==> config.mk <==
export PLATFORM = asap7
export DESIGN_NAME = linear_step_interpolator
export DESIGN_NICKNAME = d
export VERILOG_FILES = /design/src/rtl/linear_step_interpolator_pkg.sv /design/src/rtl/linear_step_interpolator_split.sv /design/src/rtl/linear_step_interpolator.sv
export SDC_FILE = /design/constraint.sdc
export NUM_CORES = 1
export LEC_CHECK = 0
export BUFFER_PORTS_ARGS = -buffer_cell BUFx2_ASAP7_75t_R
export CORE_MARGIN = 1.2
export CORE_UTILIZATION = 60
export CORNER = WC
export DETAILED_ROUTE_END_ITERATION = 16
export PLACE_DENSITY = 0.8
export SYNTH_ARGS = -nofsm -noshare
export SYNTH_HDL_FRONTEND = slang
export SYNTH_HIERARCHICAL = 1
export SYNTH_MINIMUM_KEEP_SIZE = 0
export SYNTH_SLANG_ARGS = --single-unit
==> constraint.sdc <==
# times in ps, capacitances in fF
create_clock -name clk -period 1380 [get_ports clk]
set_input_delay 69 -clock clk [delete_from_list [all_inputs] [get_ports clk]]
set_output_delay 69 -clock clk [all_outputs]
set_load 2 [all_outputs]
==> src/rtl/linear_step_interpolator_pkg.sv <==
// Shared stepper definitions: interpolator state encoding and width helpers.
`ifndef STEPPER_X_BITS
`define STEPPER_X_BITS 8
`endif
`ifndef STEPPER_Y_BITS
`define STEPPER_Y_BITS 8
`endif

package Stepper_p;

  typedef enum logic {
    IDLE = 1'b0,
    RUN  = 1'b1
  } state_t;

  function automatic int max_bits(input int a, input int b);
    return (a > b) ? a : b;
  endfunction

endpackage

==> src/rtl/linear_step_interpolator_split.sv <==
// Splits a signed step count into unsigned magnitude and sign bit.
module StepMagnitudeSplit #(
  parameter int N = 8
) (
  input  logic [N-1:0] value,
  output logic [N-1:0] magnitude,
  output logic         sign
);

  // The most negative value wraps to 2^(N-1), which is exact as unsigned.
  assign sign      = value[N-1];
  assign magnitude = sign ? (~value + N'(1)) : value;

endmodule

==> src/rtl/linear_step_interpolator.sv <==
// Bresenham two-axis step interpolator; one iteration per clk_en tick.
module linear_step_interpolator
  import Stepper_p::*;
#(
  parameter int STEPPER_X_BITS = `STEPPER_X_BITS,
  parameter int STEPPER_Y_BITS = `STEPPER_Y_BITS
) (
  input  logic                      clk,
  input  logic                      reset,
  input  logic                      clk_en,
  input  logic                      trigger_in,
  input  logic [STEPPER_X_BITS-1:0] num_steps_x,
  input  logic [STEPPER_Y_BITS-1:0] num_steps_y,
  output logic                      pulse_x,
  output logic                      pulse_y,
  output logic                      dir_x,
  output logic                      dir_y,
  output logic                      done_out
);

  localparam int MB = max_bits(STEPPER_X_BITS, STEPPER_Y_BITS);
  localparam int EW = MB + 2;

  logic [STEPPER_X_BITS-1:0] mag_x;
  logic [STEPPER_Y_BITS-1:0] mag_y;
  logic                      sgn_x;
  logic                      sgn_y;

  StepMagnitudeSplit #(.N(STEPPER_X_BITS)) u_split_x (
    .value    (num_steps_x),
    .magnitude(mag_x),
    .sign     (sgn_x)
  );

  StepMagnitudeSplit #(.N(STEPPER_Y_BITS)) u_split_y (
    .value    (num_steps_y),
    .magnitude(mag_y),
    .sign     (sgn_y)
  );

  state_t               state;
  state_t               state_next;
  logic                 trig_q;
  logic                 start;
  logic                 active;
  logic                 tick;
  logic [MB-1:0]        dx;
  logic [MB-1:0]        dy;
  logic [MB-1:0]        rx;
  logic [MB-1:0]        ry;
  logic [MB-1:0]        mx;
  logic [MB-1:0]        my;
  logic signed [EW-1:0] err;
  logic signed [EW-1:0] err_n;
  logic signed [EW-1:0] dxe;
  logic signed [EW-1:0] dye;
  logic signed [EW:0]   e2;
  logic signed [EW:0]   pdx;
  logic signed [EW:0]   pdy;
  logic                 sx;
  logic                 sy;

  assign mx     = MB'(mag_x);
  assign my     = MB'(mag_y);
  assign start  = (state == IDLE) && trigger_in && !trig_q;
  assign active = (rx != '0) || (ry != '0);
  assign tick   = (state == RUN) && clk_en && active;

  assign dxe = $signed({2'b00, dx});
  assign dye = $signed({2'b00, dy});
  assign e2  = {err, 1'b0};
  assign pdx = $signed({3'b000, dx});
  assign pdy = $signed({3'b000, dy});
  assign sx  = (e2 > -pdy) && (rx != '0);
  assign sy  = (e2 < pdx) && (ry != '0);

  assign err_n = err + (sy ? dxe : '0) - (sx ? dye : '0);

  assign done_out = (state == IDLE);

  always_ff @(posedge clk) begin
    if (reset) begin
      state <= IDLE;
    end else begin
      state <= state_next;
    end
  end

  always_comb begin
    state_next = state;
    unique case (state)
      IDLE: if (start) state_next = RUN;
      RUN:  if (!active) state_next = IDLE;
      default: state_next = IDLE;
    endcase
  end

  always_ff @(posedge clk) begin
    if (reset) begin
      trig_q  <= 1'b0;
      pulse_x <= 1'b0;
      pulse_y <= 1'b0;
      dir_x   <= 1'b0;
      dir_y   <= 1'b0;
      dx      <= '0;
      dy      <= '0;
      rx      <= '0;
      ry      <= '0;
      err     <= '0;
    end else begin
      trig_q  <= trigger_in;
      pulse_x <= tick && sx;
      pulse_y <= tick && sy;
      if (start) begin
        dir_x <= sgn_x;
        dir_y <= sgn_y;
        dx    <= mx;
        dy    <= my;
        rx    <= mx;
        ry    <= my;
        err   <= $signed({2'b00, mx}) - $signed({2'b00, my});
      end else if (tick) begin
        err <= err_n;
        if (sx) rx <= rx - MB'(1);
        if (sy) ry <= ry - MB'(1);
      end
    end
  end

endmodule

**After elaboration in Yosys (flattened, before gate mapping)**

Index checks and enable logic that the tools add are counted.

- Flip-flop bits (word level): 48
- Bits in latches: 0
- Memory bits (writable): 0
- Bits in read-only memories: 0
- Input bits: 20
- Word-level logic and storage cells: 56
- Memories kept: 0

- Add/subtract/negate cells: 8
- Multiply operators: 0
- Div/mod/pow operators: 0
- Magnitude comparators: 2
- Equality and inequality tests: 0
- Shift-type cells: 0
- Multiplexer cells: 15
- Bitwise operators: 3
- Reduce and logical (&&, ||, !) cells: 17

Operators with widths:

| operator | number |
|---|---|
| two-way mux 8 bit | 10 |
| two-way mux 10 bit | 2 |
| adder 8 x 1 -> 8 bit (second input constant) | 2 |
| inverter 8 bit | 2 |
| nonzero test 8 bit | 2 |
| subtractor 8 x 1 -> 8 bit (second input constant) | 2 |
| > comparator 11 bit | 1 |
| < comparator 11 x 9 -> 1 bit | 1 |
| negation 8 -> 11 bit | 1 |
| adder 10 x 8 -> 10 bit | 1 |
| subtractor 10 x 8 -> 10 bit | 1 |
| subtractor 8 x 8 -> 9 bit | 1 |
| logical AND 1 bit | 8 |
| nonzero test 2 bit | 3 |
| AND reduction 2 bit | 2 |
| two-way mux 1 bit | 2 |
| one-hot mux 1 bit (2 select lines) | 1 |
| logical NOT 1 bit | 1 |
| logical OR 1 bit | 1 |
| inverter 1 bit | 1 |

**Depth between registers and ports, before layout**

Gate-level depths: netlist of the first run.

- Depth in word-level cells: 7
- Depth in mapped cells: 22
- Gate-level depth less buffers: 19

**Modules after synthesis**

Netlist of the first run, hierarchy kept.

By module, submodules not included:

| module | instances | cells each | area an instance (µm²) | sequential area each (µm²) |
|---|---|---|---|---|
| linear_step_interpolator | 1 | 449 | 55.098 | 13.997 |
| StepMagnitudeSplit | 2 | 21 | 2.274 | 0.000 |

**Worst setup path before layout of the first run**

Ideal clock, no wire load.

- Kind: register -> register
- Start point: register dy[1]
- End point: register err[8]
- Setup time: 8.5 ps
- Arrival time: 1207.6 ps
- Required time: 1371.5 ps
- Slack: 163.9 ps
- Stages on the path, launching flop included: 23
- Path buffers: 3
- Clock period less this slack: 1216.1 ps
- Cell sequence: DFFHQNx1 > BUFx6f > AND5x2 > XNOR2x2 > XNOR2x1 > AO211x2 > OR5x1 > OA211x2 > OR3x1 > BUFx3 > NOR2x1 > FAx1 > FAx1 > MAJx2 > MAJx2 > MAJx2 > MAJx2 > MAJx2 > MAJx2 > XNOR2x2 > AO21x1 > OA211x2 > BUFx2

- Longest elaborated chain between the ends: 7

Ends and longest elaborated chain:

| what | line | source |
|---|---|---|
| from (decl) | linear_step_interpolator.sv:48 | `logic [MB-1:0] dy;` |
| from (signal assigned) | linear_step_interpolator.sv:118 | `dy <= my;` |
| negation 8 -> 11 bit | linear_step_interpolator.sv:74 | `assign sx = (e2 > -pdy) && (rx != '0);` |
| > comparator 11 bit | linear_step_interpolator.sv:74 |  |
| logical AND 1 bit | linear_step_interpolator.sv:74 |  |
| two-way mux 8 bit * | linear_step_interpolator.sv:77 | `assign err_n = err + (sy ? dxe : '0) - (sx ? dye : '0);` |
| subtractor 10 x 8 -> 10 bit * | linear_step_interpolator.sv:77 |  |
| two-way mux 10 bit * | linear_step_interpolator.sv:122 | `end else if (tick) begin` |
| two-way mux 10 bit * | linear_step_interpolator.sv:114 | `if (start) begin` |
| to (signal assigned) | linear_step_interpolator.sv:121 | `err <= $signed({2'b00, mx}) - $signed({2'b00, my});` |
| to (signal assigned) | linear_step_interpolator.sv:123 | `err <= err_n;` |
| to (decl) | linear_step_interpolator.sv:53 | `logic signed [EW-1:0] err;` |

Mark *: on every way between the ends. The rest lies on a longest branch, timed or not. The select of a mux whose other input is x is not followed.
A chain may end at the register's enable or synchronous reset.

**Worst setup path after layout of the first run**

- Start point: register dy[0]
- End point: register err[8]

Same word-level chain as after synthesis.

==> results of run 1 <==
[critical path: cells and delay by family (launching register included)]
family	cells	cell delay [ps]
simple gates	4	297
fa+ha+maj	7	464
xor+xnor	3	143
compound gates	4	180
flops	1	139
[kinds of logic after synthesis]
family	count (synthesis)
adders and majority gates	25
buffers and inverters	91
AOI/OAI and AO/OA	127
DFF	48
xor gates and xnor gates	43
and+or+nand+nor	157
[final cells by class]
cell class | count | area (um^2) | share of cell area [%]
timing repair buffer | 28 | 2.056 | 3.304
clock inverter | 1 | 0.1021 | 0.1640
clock buffer | 7 | 1.239 | 1.992
inverter | 56 | 2.479 | 3.984
tap | 72 | 2.100 | 3.375
multi-input combinational | 352 | 40.24 | 64.68
sequential | 48 | 14.00 | 22.50
[state kept, by name, summed over array words and instances (netlist names), 8 cells and up]
| name | count |
|---|---|
| err | 10 |
| rx | 8 |
| dx | 8 |
| ry | 8 |
| dy | 8 |
[layout by cell type, fill, tap and decap left out, types with 15 or more instances in the layout]
cell type and count:
AO21x1 25, BUFx2 32, DFFHQNx1 48, INVx1 54, NAND2x1 35, NOR2x1 50, OA211x2 22, OA21x2 47
OR2x2 17, OR3x1 15, XNOR2x2 22, XOR2x2 15
[metrics by stage]
stage	cell area (um^2)	setup slack, ps	cells	hold slack (ps)	util, %
5_1_grt	62.21	103.8	564	20.16	64.77
2_1_floorplan	59.65	163.9	491	79.95	-
4_1_cts	62.14	138.7	563	0.4039	64.69
3_3_place_gp	60.80	183.2	555	102.6	63.30
3_5_place_dp	60.80	151.0	555	102.9	63.30
6_report	62.21	133.2	564	29.21	64.77
[what timing repair did]
action | CTS | global route
endpoints found under the hold margin | 0 | 1
hold buffers | 0 | 1
setup buffers | 0 | 0
[power groups by stage]
stage | clock [W] | sequential [W] | combinational [W]
after global placement | 0 | 0.0000449 | 0.0000876
final | 0.0000264 | 0.0000437 | 0.0000891
after detailed placement | 0 | 0.0000450 | 0.0000884
after floorplan | 0 | 0.0000432 | 0.0000835
after global routing | 0.0000276 | 0.0000441 | 0.0000930
after CTS | 0.0000266 | 0.0000437 | 0.0000888
[per-layer routing]
| layer | vias up | share of wire, % | GRT usage [%] |
|---|---|---|---|
| M1 | 1605 | - | - |
| M7 | - | 0 | 0 |
| M3 | 215 | 51 | 19.35 |
| M4 | 14 | 9.5 | 2.123 |
| M2 | 2252 | 38 | 21.41 |
| M5 | 0 | 1.3 | 1.729 |
| M6 | 0 | 0 | 0 |
[how the worst max path moves through the flow]
stage                            start                   to  slack, ps
floorplan           dy[1]$_SDFFE_PP0P_  err[8]$_SDFFE_PP0P_        164
global placement    dy[0]$_SDFFE_PP0P_  err[8]$_SDFFE_PP0P_        183
detailed placement  dy[0]$_SDFFE_PP0P_  err[8]$_SDFFE_PP0P_        151
CTS                 dy[0]$_SDFFE_PP0P_  err[8]$_SDFFE_PP0P_        139
global route        dy[1]$_SDFFE_PP0P_  err[8]$_SDFFE_PP0P_        104
finish              dy[0]$_SDFFE_PP0P_  err[8]$_SDFFE_PP0P_        133
==> impl_metrics.json, run 1 <==
{
  "rr_worst_depth": 18,
  "area_growth_pct": 4.302,
  "fin_crit_sh_pct": 90.35,
  "cts_tree": "built",
  "synth.most_common_cell": "INVx1",
  "syn_nets": 525,
  "path_common_cell": "MAJx2",
  "cts_sinks": 48,
  "die_x_um": 12.37,
  "critical_path_class": "reg -> reg",
  "p_total_w": 0.0001592,
  "h-tree-depth": 2,
  "synth-async-reset-ratio_pct": 0,
  "io_pins": 25,
  "grt_pass1_wl_um": 1835,
  "cts_root_buf": "BUFx2",
  "p_per_area_mw_per_mm2": 2559,
  "ys.flop_type": "DFFHQNx1",
  "port_buffers": 24,
  "clock_power_share_pct": 16.6,
  "drive_above_1_share_pct": 39.63,
  "netlist_instances": 491,
  "ant_nets": 0,
  "synth_comb_area_leader": "simple AND/OR/NAND/NOR gates",
  "via_count": 4086,
  "crit_path_max_fanout": 9,
  "ys_seq_area_share_pct": 23.47,
  "p_leak_nw": 685.1,
  "wl_m2_um": 425,
  "dr.pass1.iters": 4,
  "cts_buffer_depth": 2,
  "fin_worst_skew_ps": 12.30,
  "hold_viol": 0,
  "synth_compound_area_share_pct": 24.03,
  "cts_buffers": 5,
  "post_cts_resize_count": 0,
  "wl_per_cell_um": 1.980,
  "ir_drop_uv": 1064,
  "end_kind": "flip-flop",
  "grt_max_degree": 54,
  "finalSetupViolCount": 0,
  "start_util_pct": 62.10,
  "switching_share_pct": 36.86,
  "yosys-top-cells-count": "INVx1 (54), NOR2x1 (50), DFFHQNx1 (48)",
  "grt_pass1_vias": 3863,
  "cp.required_ps": 1449,
  "dieHeight_um": 12.37,
  "finalCriticalPeriod_ps": 1247,
  "slowest_delay_ps": 160,
  "arrival_ps": 1316,
  "worst_slew_pin_slew_ps": 229.7,
  "synthDistinctLibCells": 44,
  "nFillCells": 540,
  "dp_hpwl_um": 889.2,
  "hold_end": "err[6]$_SDFFE_PP0P_",
  "power_frac_seq_pct": 27.5,
  "rows": 36,
  "r2r-end": "err[8]$_SDFFE_PP0P_",
  "finalMaxSlewViolations": 0,
  "r2r_slack_ps": 133,
  "via_per_inst": 7.245,
  "synth_simple_gate_area_share_pct": 24.52,
  "overflow": 0,
  "fmax_mhz": 802.1,
  "rsz0062_at_grt": "no",
  "synth-xor-area-share_pct": 11.71,
  "cp-start-kind": "flip-flop",
  "diodes": 0,
  "dieArea_um2": 153.0,
  "synth_warnings": 34,
  "wirelength_um": 1117,
  "clk_pin_slew_ps": 73,
  "insertion_delay_ps": 93,
  "drt_iter0_drc": 120,
  "netlist_area_um2": 59.65,
  "m3RoutedLength_um": 570,
  "coreArea_um2": 96.05,
  "p_switching_w": 0.00005868,
  "m4_wirelength_um": 106,
  "avgSynthCellArea_um2": 0.1215,
  "r2r-start": "dy[0]$_SDFFE_PP0P_",
  "setup-tns-final_ps": 0,
  "synth.top_cell.area_share_pct": 23.47,
  "synthTopCellsByArea": "DFFHQNx1 (23%), OA21x2 (8.0%), NOR2x1 (7.3%), XNOR2x2 (5.9%), NAND2x1 (5.1%)",
  "path_cells": "AND5x2 > XNOR2x2 > XNOR2x1 > AO211x2 > OR5x1 > OA211x2 > OR3x1 > OR2x2 > FAx1 > MAJx2 > MAJx2 > MAJx2 > MAJx2 > MAJx2 > MAJx2 > XNOR2x2 > AO21x1 > OA211x2",
  "combPwrFrac_pct": 56.0,
  "post-route-drc-count": 0,
  "drv_cap": 0,
  "outcome": "finished clean",
  "grtUsageTotal_pct": 9.229,
  "min-delay-start": "clk_en",
  "yosys.area.top_type": "DFFHQNx1",
  "synth_adder_area_share_pct": 7.211,
  "hold_path_depth": 3,
  "hold_class": "in -> reg",
  "nNetsFinal": 525,
  "internal_power_w": 0.00009984,
  "synth_seq_cells": 48,
  "critical-path-slowest-cell": "FAx1",
  "gp_congestion": 0.6147,
  "slew_headroom_pct": 28.21
}
No activity file was read; power rests on OpenSTA's default activity.
==> inputs of run 2 (changes only) <==
CORE_UTILIZATION = 55   (was 60)
PLACE_DENSITY = 0.75   (was 0.8)
REMOVE_ABC_BUFFERS = 1   (was unset)
==> impl_metrics.json, run 2 (synthesis results as in run 1) <==
{
  "m3RoutedLength_um": 582,
  "largest_register": "err",
  "io_pins": 25,
  "grtUsageTotal_pct": 8.480,
  "cp.required_ps": 1448,
  "grt_pass1_vias": 3817,
  "critical-path-slowest-cell": "FAx1",
  "hold_end": "err[6]$_SDFFE_PP0P_",
  "min-delay-start": "clk_en",
  "finalMaxSlewViolations": 0,
  "dp_hpwl_um": 890.1,
  "h-tree-depth": 2,
  "finalSetupViolCount": 0,
  "crit_path_max_fanout": 9,
  "p_per_area_mw_per_mm2": 2414,
  "critical_path_class": "reg -> reg",
  "rows": 38,
  "diodes": 0,
  "overflow": 0,
  "r2r-end": "err[8]$_SDFFE_PP0P_",
  "fin_worst_skew_ps": 10.52,
  "clk_pin_slew_ps": 68,
  "via_count": 4180,
  "hold_path_depth": 3,
  "cts_tree": "built",
  "cts_buffers": 5,
  "fmax_mhz": 775.9,
  "outcome": "finished clean",
  "ir_drop_uv": 891.1,
  "end_kind": "flip-flop",
  "via_per_inst": 7.372,
  "hold_viol": 0,
  "path_cells": "AND5x2 > XNOR2x2 > XNOR2x1 > AO211x2 > OR5x1 > OA211x2 > OR3x1 > NOR2x1 > FAx1 > FAx1 > MAJx2 > MAJx2 > MAJx2 > MAJx2 > MAJx2 > MAJx2 > XNOR2x2 > AO21x1 > OA211x2",
  "fin_crit_sh_pct": 93.40,
  "die_x_um": 12.81,
  "cts_root_buf": "BUFx2",
  "post-route-drc-count": 0,
  "wirelength_um": 1124,
  "grt_max_degree": 36,
  "layout_common_cells": "INVx1 (54), NOR2x1 (50), DFFHQNx1 (48), OA21x2 (47), NAND2x1 (35)",
  "post_dp_cell_area_um2": 60.90,
  "finalCriticalPeriod_ps": 1289,
  "cts_buffer_depth": 2,
  "slew_headroom_pct": 29.83,
  "final_area_um2": 61.62,
  "r2r_slack_ps": 91,
  "largest_register_ff_count": 10,
  "final_common_cell": "INVx1",
  "cp-start-kind": "flip-flop",
  "gp_congestion": 0.6210,
  "dieArea_um2": 164.2,
  "arrival_ps": 1357,
  "p_leak_nw": 667.9,
  "coreArea_um2": 106.4,
  "cts_sinks": 48,
  "hold_class": "in -> reg",
  "path_common_cell": "MAJx2",
  "rr_worst_depth": 19,
  "drv_cap": 0,
  "start_util_pct": 56.07,
  "drive_above_1_share_pct": 39.51,
  "worst_slew_pin_slew_ps": 224.6,
  "dieHeight_um": 12.81,
  "rsz0062_at_grt": "no",
  "insertion_delay_ps": 87,
  "area_growth_pct": 3.300,
  "drt_iter0_drc": 113,
  "port_buffers": 24,
  "grt_pass1_wl_um": 1826,
  "m4_wirelength_um": 99,
  "wl_m2_um": 423,
  "dr.pass1.iters": 4,
  "wl_per_cell_um": 1.982,
  "nNetsFinal": 525,
  "r2r-start": "dy[1]$_SDFFE_PP0P_",
  "postCtsSetupBuffers": 0,
  "ant_nets": 0,
  "setup-tns-final_ps": 0,
  "slowest_delay_ps": 156
}
## run 2: cell types whose count changed in the layout (fill, tap and decap cells not counted), sizes merged
cell  delta
INV      -1
## run 2: how the worst max path moves through the flow
stage | start | to | slack, ps | cells past startpoint
2_1_floorplan | dy[0]$_SDFFE_PP0P_ | err[8]$_SDFFE_PP0P_ | 164 | 19
4_1_cts | dy[1]$_SDFFE_PP0P_ | err[8]$_SDFFE_PP0P_ | 97 | 19
5_1_grt | dy[1]$_SDFFE_PP0P_ | err[8]$_SDFFE_PP0P_ | 65 | 19
3_3_place_gp | dy[0]$_SDFFE_PP0P_ | err[8]$_SDFFE_PP0P_ | 122 | 19
3_5_place_dp | dy[1]$_SDFFE_PP0P_ | err[8]$_SDFFE_PP0P_ | 106 | 19
6_report | dy[1]$_SDFFE_PP0P_ | err[8]$_SDFFE_PP0P_ | 91 | 19
## run 2: routing by layer
layer	GRT usage, %	part of all wire [%]
M4	1.742	8.8
M7	0	0
M2	19.74	38
M3	17.70	52
M5	1.745	1.7
M6	0	0
## run 2: cell type report
| cell class | count | area (um^2) |
|---|---|---|
| clock buffers | 7 | 0.6415 |
| fillers | 578 | 44.76 |
| inverters | 56 | 2.479 |
| multi-input cells | 352 | 40.24 |
| flip-flops and latches | 48 | 14.00 |
| well taps | 76 | 2.216 |
| repair buffers | 28 | 2.041 |
## run 2: what timing repair did
| item | CTS | global route |
|---|---|---|
| gates resized for setup | 0 | 0 |
| endpoints found under the setup margin | 0 | 0 |
| hold buffers | 0 | 1 |
| hold endpoints to repair | 0 | 1 |
## run 2: worst max-delay path, delay by kind of cell, from the launching register on
family	cells	cell delay (ps)
AND/OR/NAND/NOR	4	276
adder cells (fa/ha/maj)	8	532
XOR/XNOR	3	143
AO/OA/AOI/OAI	4	180
flip-flops	1	136
## run 2: stage by stage
stage / hold slack, ps / power [W] / utilization (%) / instances / setup slack, ps
finish: 34.03 / 0.0001487 / 57.92 / 567 / 91.12
global route: 26.70 / 0.0001541 / 57.92 / 567 / 65.39
CTS: 4.117 / 0.0001485 / 57.85 / 566 / 97.43
detailed placement: 102.3 / 0.0001334 / 57.25 / 559 / 106.1
global placement: 101.1 / 0.0001325 / 57.25 / 559 / 122.0
floorplan: 62.00 / 0.0001232 / - / 456 / 164.2
## run 2: where the power goes
part           switching [W]  internal, W  total [W]
combinational      0.0000418    0.0000469  0.0000892
clock              0.0000100   0.00000585  0.0000159
sequential        0.00000548    0.0000380  0.0000436
==> inputs of run 3 (changes only) <==
--- a/config.mk
+++ b/config.mk
@@ -11,4 +11,5 @@
 export CORNER = WC
 export DETAILED_ROUTE_END_ITERATION = 16
+export MAX_ROUTING_LAYER = M5
 export PLACE_DENSITY = 0.75
 export REMOVE_ABC_BUFFERS = 1
==> constraint.sdc (replaced) <==
# times in ps, capacitances in fF
create_clock -name clk -period 1380 [get_ports clk]
set_input_delay 276 -clock clk [delete_from_list [all_inputs] [get_ports clk]]
set_output_delay 276 -clock clk [all_outputs]
set_load 2 [all_outputs]
==> impl_metrics.json, run 3 (synthesis results as in run 1) <==
{
  "outcome": "finished clean",
  "m4_wirelength_um": 90,
  "gp_congestion": 0.6970,
  "grt_pass1_vias": 3771,
  "io_pins": 25,
  "p_leak_nw": 665.5,
  "setup-tns-final_ps": 0,
  "final_area_um2": 61.53,
  "hold_viol": 0,
  "gr-usage-m2_pct": 20.80,
  "finalCriticalPeriod_ps": 1288,
  "critical_path_class": "reg -> reg",
  "critical-path-slowest-cell": "FAx1",
  "nNetsFinal": 524,
  "post-route-drc-count": 0,
  "fin_crit_sh_pct": 93.31,
  "ir_drop_uv": 840.3,
  "rsz0062_at_grt": "no",
  "m4_usage_pct": 1.331,
  "port_buffers": 24,
  "slowest_delay_ps": 155,
  "dieHeight_um": 12.81,
  "dr.pass1.iters": 4,
  "cts_sinks": 48,
  "post_dp_cell_area_um2": 60.90,
  "dp_cells": 559,
  "postCtsSetupBuffers": 0,
  "largest_register_ff_count": 10,
  "layout_common_cells": "INVx1 (54), NOR2x1 (50), DFFHQNx1 (48), OA21x2 (47), NAND2x1 (35)",
  "grtUsageTotal_pct": 11.16,
  "coreArea_um2": 106.4,
  "fmax_mhz": 776.6,
  "clk_pin_slew_ps": 62,
  "stdcell_count": 567,
  "path_cells": "AND5x2 > XNOR2x2 > XNOR2x1 > AO211x2 > OR5x1 > OA211x2 > OR3x1 > NOR2x1 > FAx1 > FAx1 > MAJx2 > MAJx2 > MAJx2 > MAJx2 > MAJx2 > MAJx2 > XNOR2x2 > AO21x1 > OA211x2",
  "grt_use_m3_pct": 17.44,
  "drv_cap": 0,
  "via_per_inst": 7.217,
  "grt_max_degree": 36,
  "drive_above_1_share_pct": 39.51,
  "via_count": 4092,
  "arrival_ps": 1355,
  "cts_tree": "built",
  "overflow": 0,
  "area_growth_pct": 3.153,
  "diodes": 0,
  "largest_register": "err",
  "wl_per_cell_um": 1.993,
  "min-delay-start": "ry[7]$_SDFFE_PP0P_",
  "fin_worst_skew_ps": 9.889,
  "post_cts_resize_count": 0,
  "drt_iter0_drc": 161,
  "path_common_cell": "MAJx2",
  "r2r-start": "dy[1]$_SDFFE_PP0P_",
  "grt_pass1_wl_um": 1847,
  "busiest_layer": "M2",
  "cts.hold.buffers_added": 0,
  "end_kind": "flip-flop",
  "cts_buffers": 5,
  "rows": 38,
  "dieArea_um2": 164.2,
  "finalMaxSlewViolations": 0,
  "insertion_delay_ps": 87,
  "die_x_um": 12.81,
  "p_per_area_mw_per_mm2": 2403,
  "finalSetupViolCount": 0,
  "final_common_cell": "INVx1",
  "worst_slew_pin_slew_ps": 225.1,
  "dp_hpwl_um": 890.6,
  "m3RoutedLength_um": 575,
  "hold_class": "reg -> reg",
  "cts_buffer_depth": 2,
  "h-tree-depth": 2,
  "cp-start-kind": "flip-flop",
  "crit_path_max_fanout": 9,
  "wirelength_um": 1130,
  "ant_nets": 0,
  "wl_m2_um": 445,
  "worstSetupStartpoint": "dy[1]$_SDFFE_PP0P_",
  "slew_headroom_pct": 29.64,
  "start_util_pct": 56.07,
  "cts_root_buf": "BUFx2",
  "cp.required_ps": 1447,
  "p_total_w": 0.0001479
}
-- run 3: power by group --
group / switching, W / total (W) / internal [W] / leakage, nW
sequential: 0.00000547 / 0.0000436 / 0.0000380 / 129
combinational: 0.0000419 / 0.0000893 / 0.0000469 / 528
clock: 0.00000996 / 0.0000150 / 0.00000502 / 8.49
total: 0.0000573 / 0.000148 / 0.0000899 / 666
-- run 3: critical path, delay by kind of cell, from the launching register on --
kind / cells / cell delay, ps
adder cells (fa/ha/maj): 8 / 532
AO/OA/AOI/OAI: 4 / 181
XOR/XNOR: 3 / 143
AND/OR/NAND/NOR: 4 / 275
flip-flops: 1 / 137
-- run 3: stage by stage --
stage | setup WS [ps] | hold slack, ps | util, %
2_1_floorplan | 164.2 | 97.90 | -
3_3_place_gp | 121.7 | 101.1 | 57.25
3_5_place_dp | 109.7 | 102.6 | 57.25
4_1_cts | 102.9 | 102.0 | 57.84
5_1_grt | 68.27 | 106.0 | 57.84
6_report | 92.28 | 101.7 | 57.84
-- run 3: final cells by class --
type	count	area, um^2
tap	76	2.216
timing repair buffer	27	1.968
sequential	48	14.00
fill	575	44.85
clock buffer	8	0.6269
multi-input combinational	352	40.24
inverter	56	2.479
-- run 3: layer usage --
metal  share of wire [%]  vias to the layer above
M1                     -                     1607
M2                    39                     2263
M3                    51                      203
M4                   8.0                       19
M5                   1.7                        0
M6                     0                        0
M7                     0                        -
-- run 3: final timing paths --
check	depth (start not counted)	slack (ps)	end
max	19	92	err[8]$_SDFFE_PP0P_
min	2	102	ry[7]$_SDFFE_PP0P_
max reg2reg	19	92	err[8]$_SDFFE_PP0P_
min reg2reg	2	102	ry[7]$_SDFFE_PP0P_
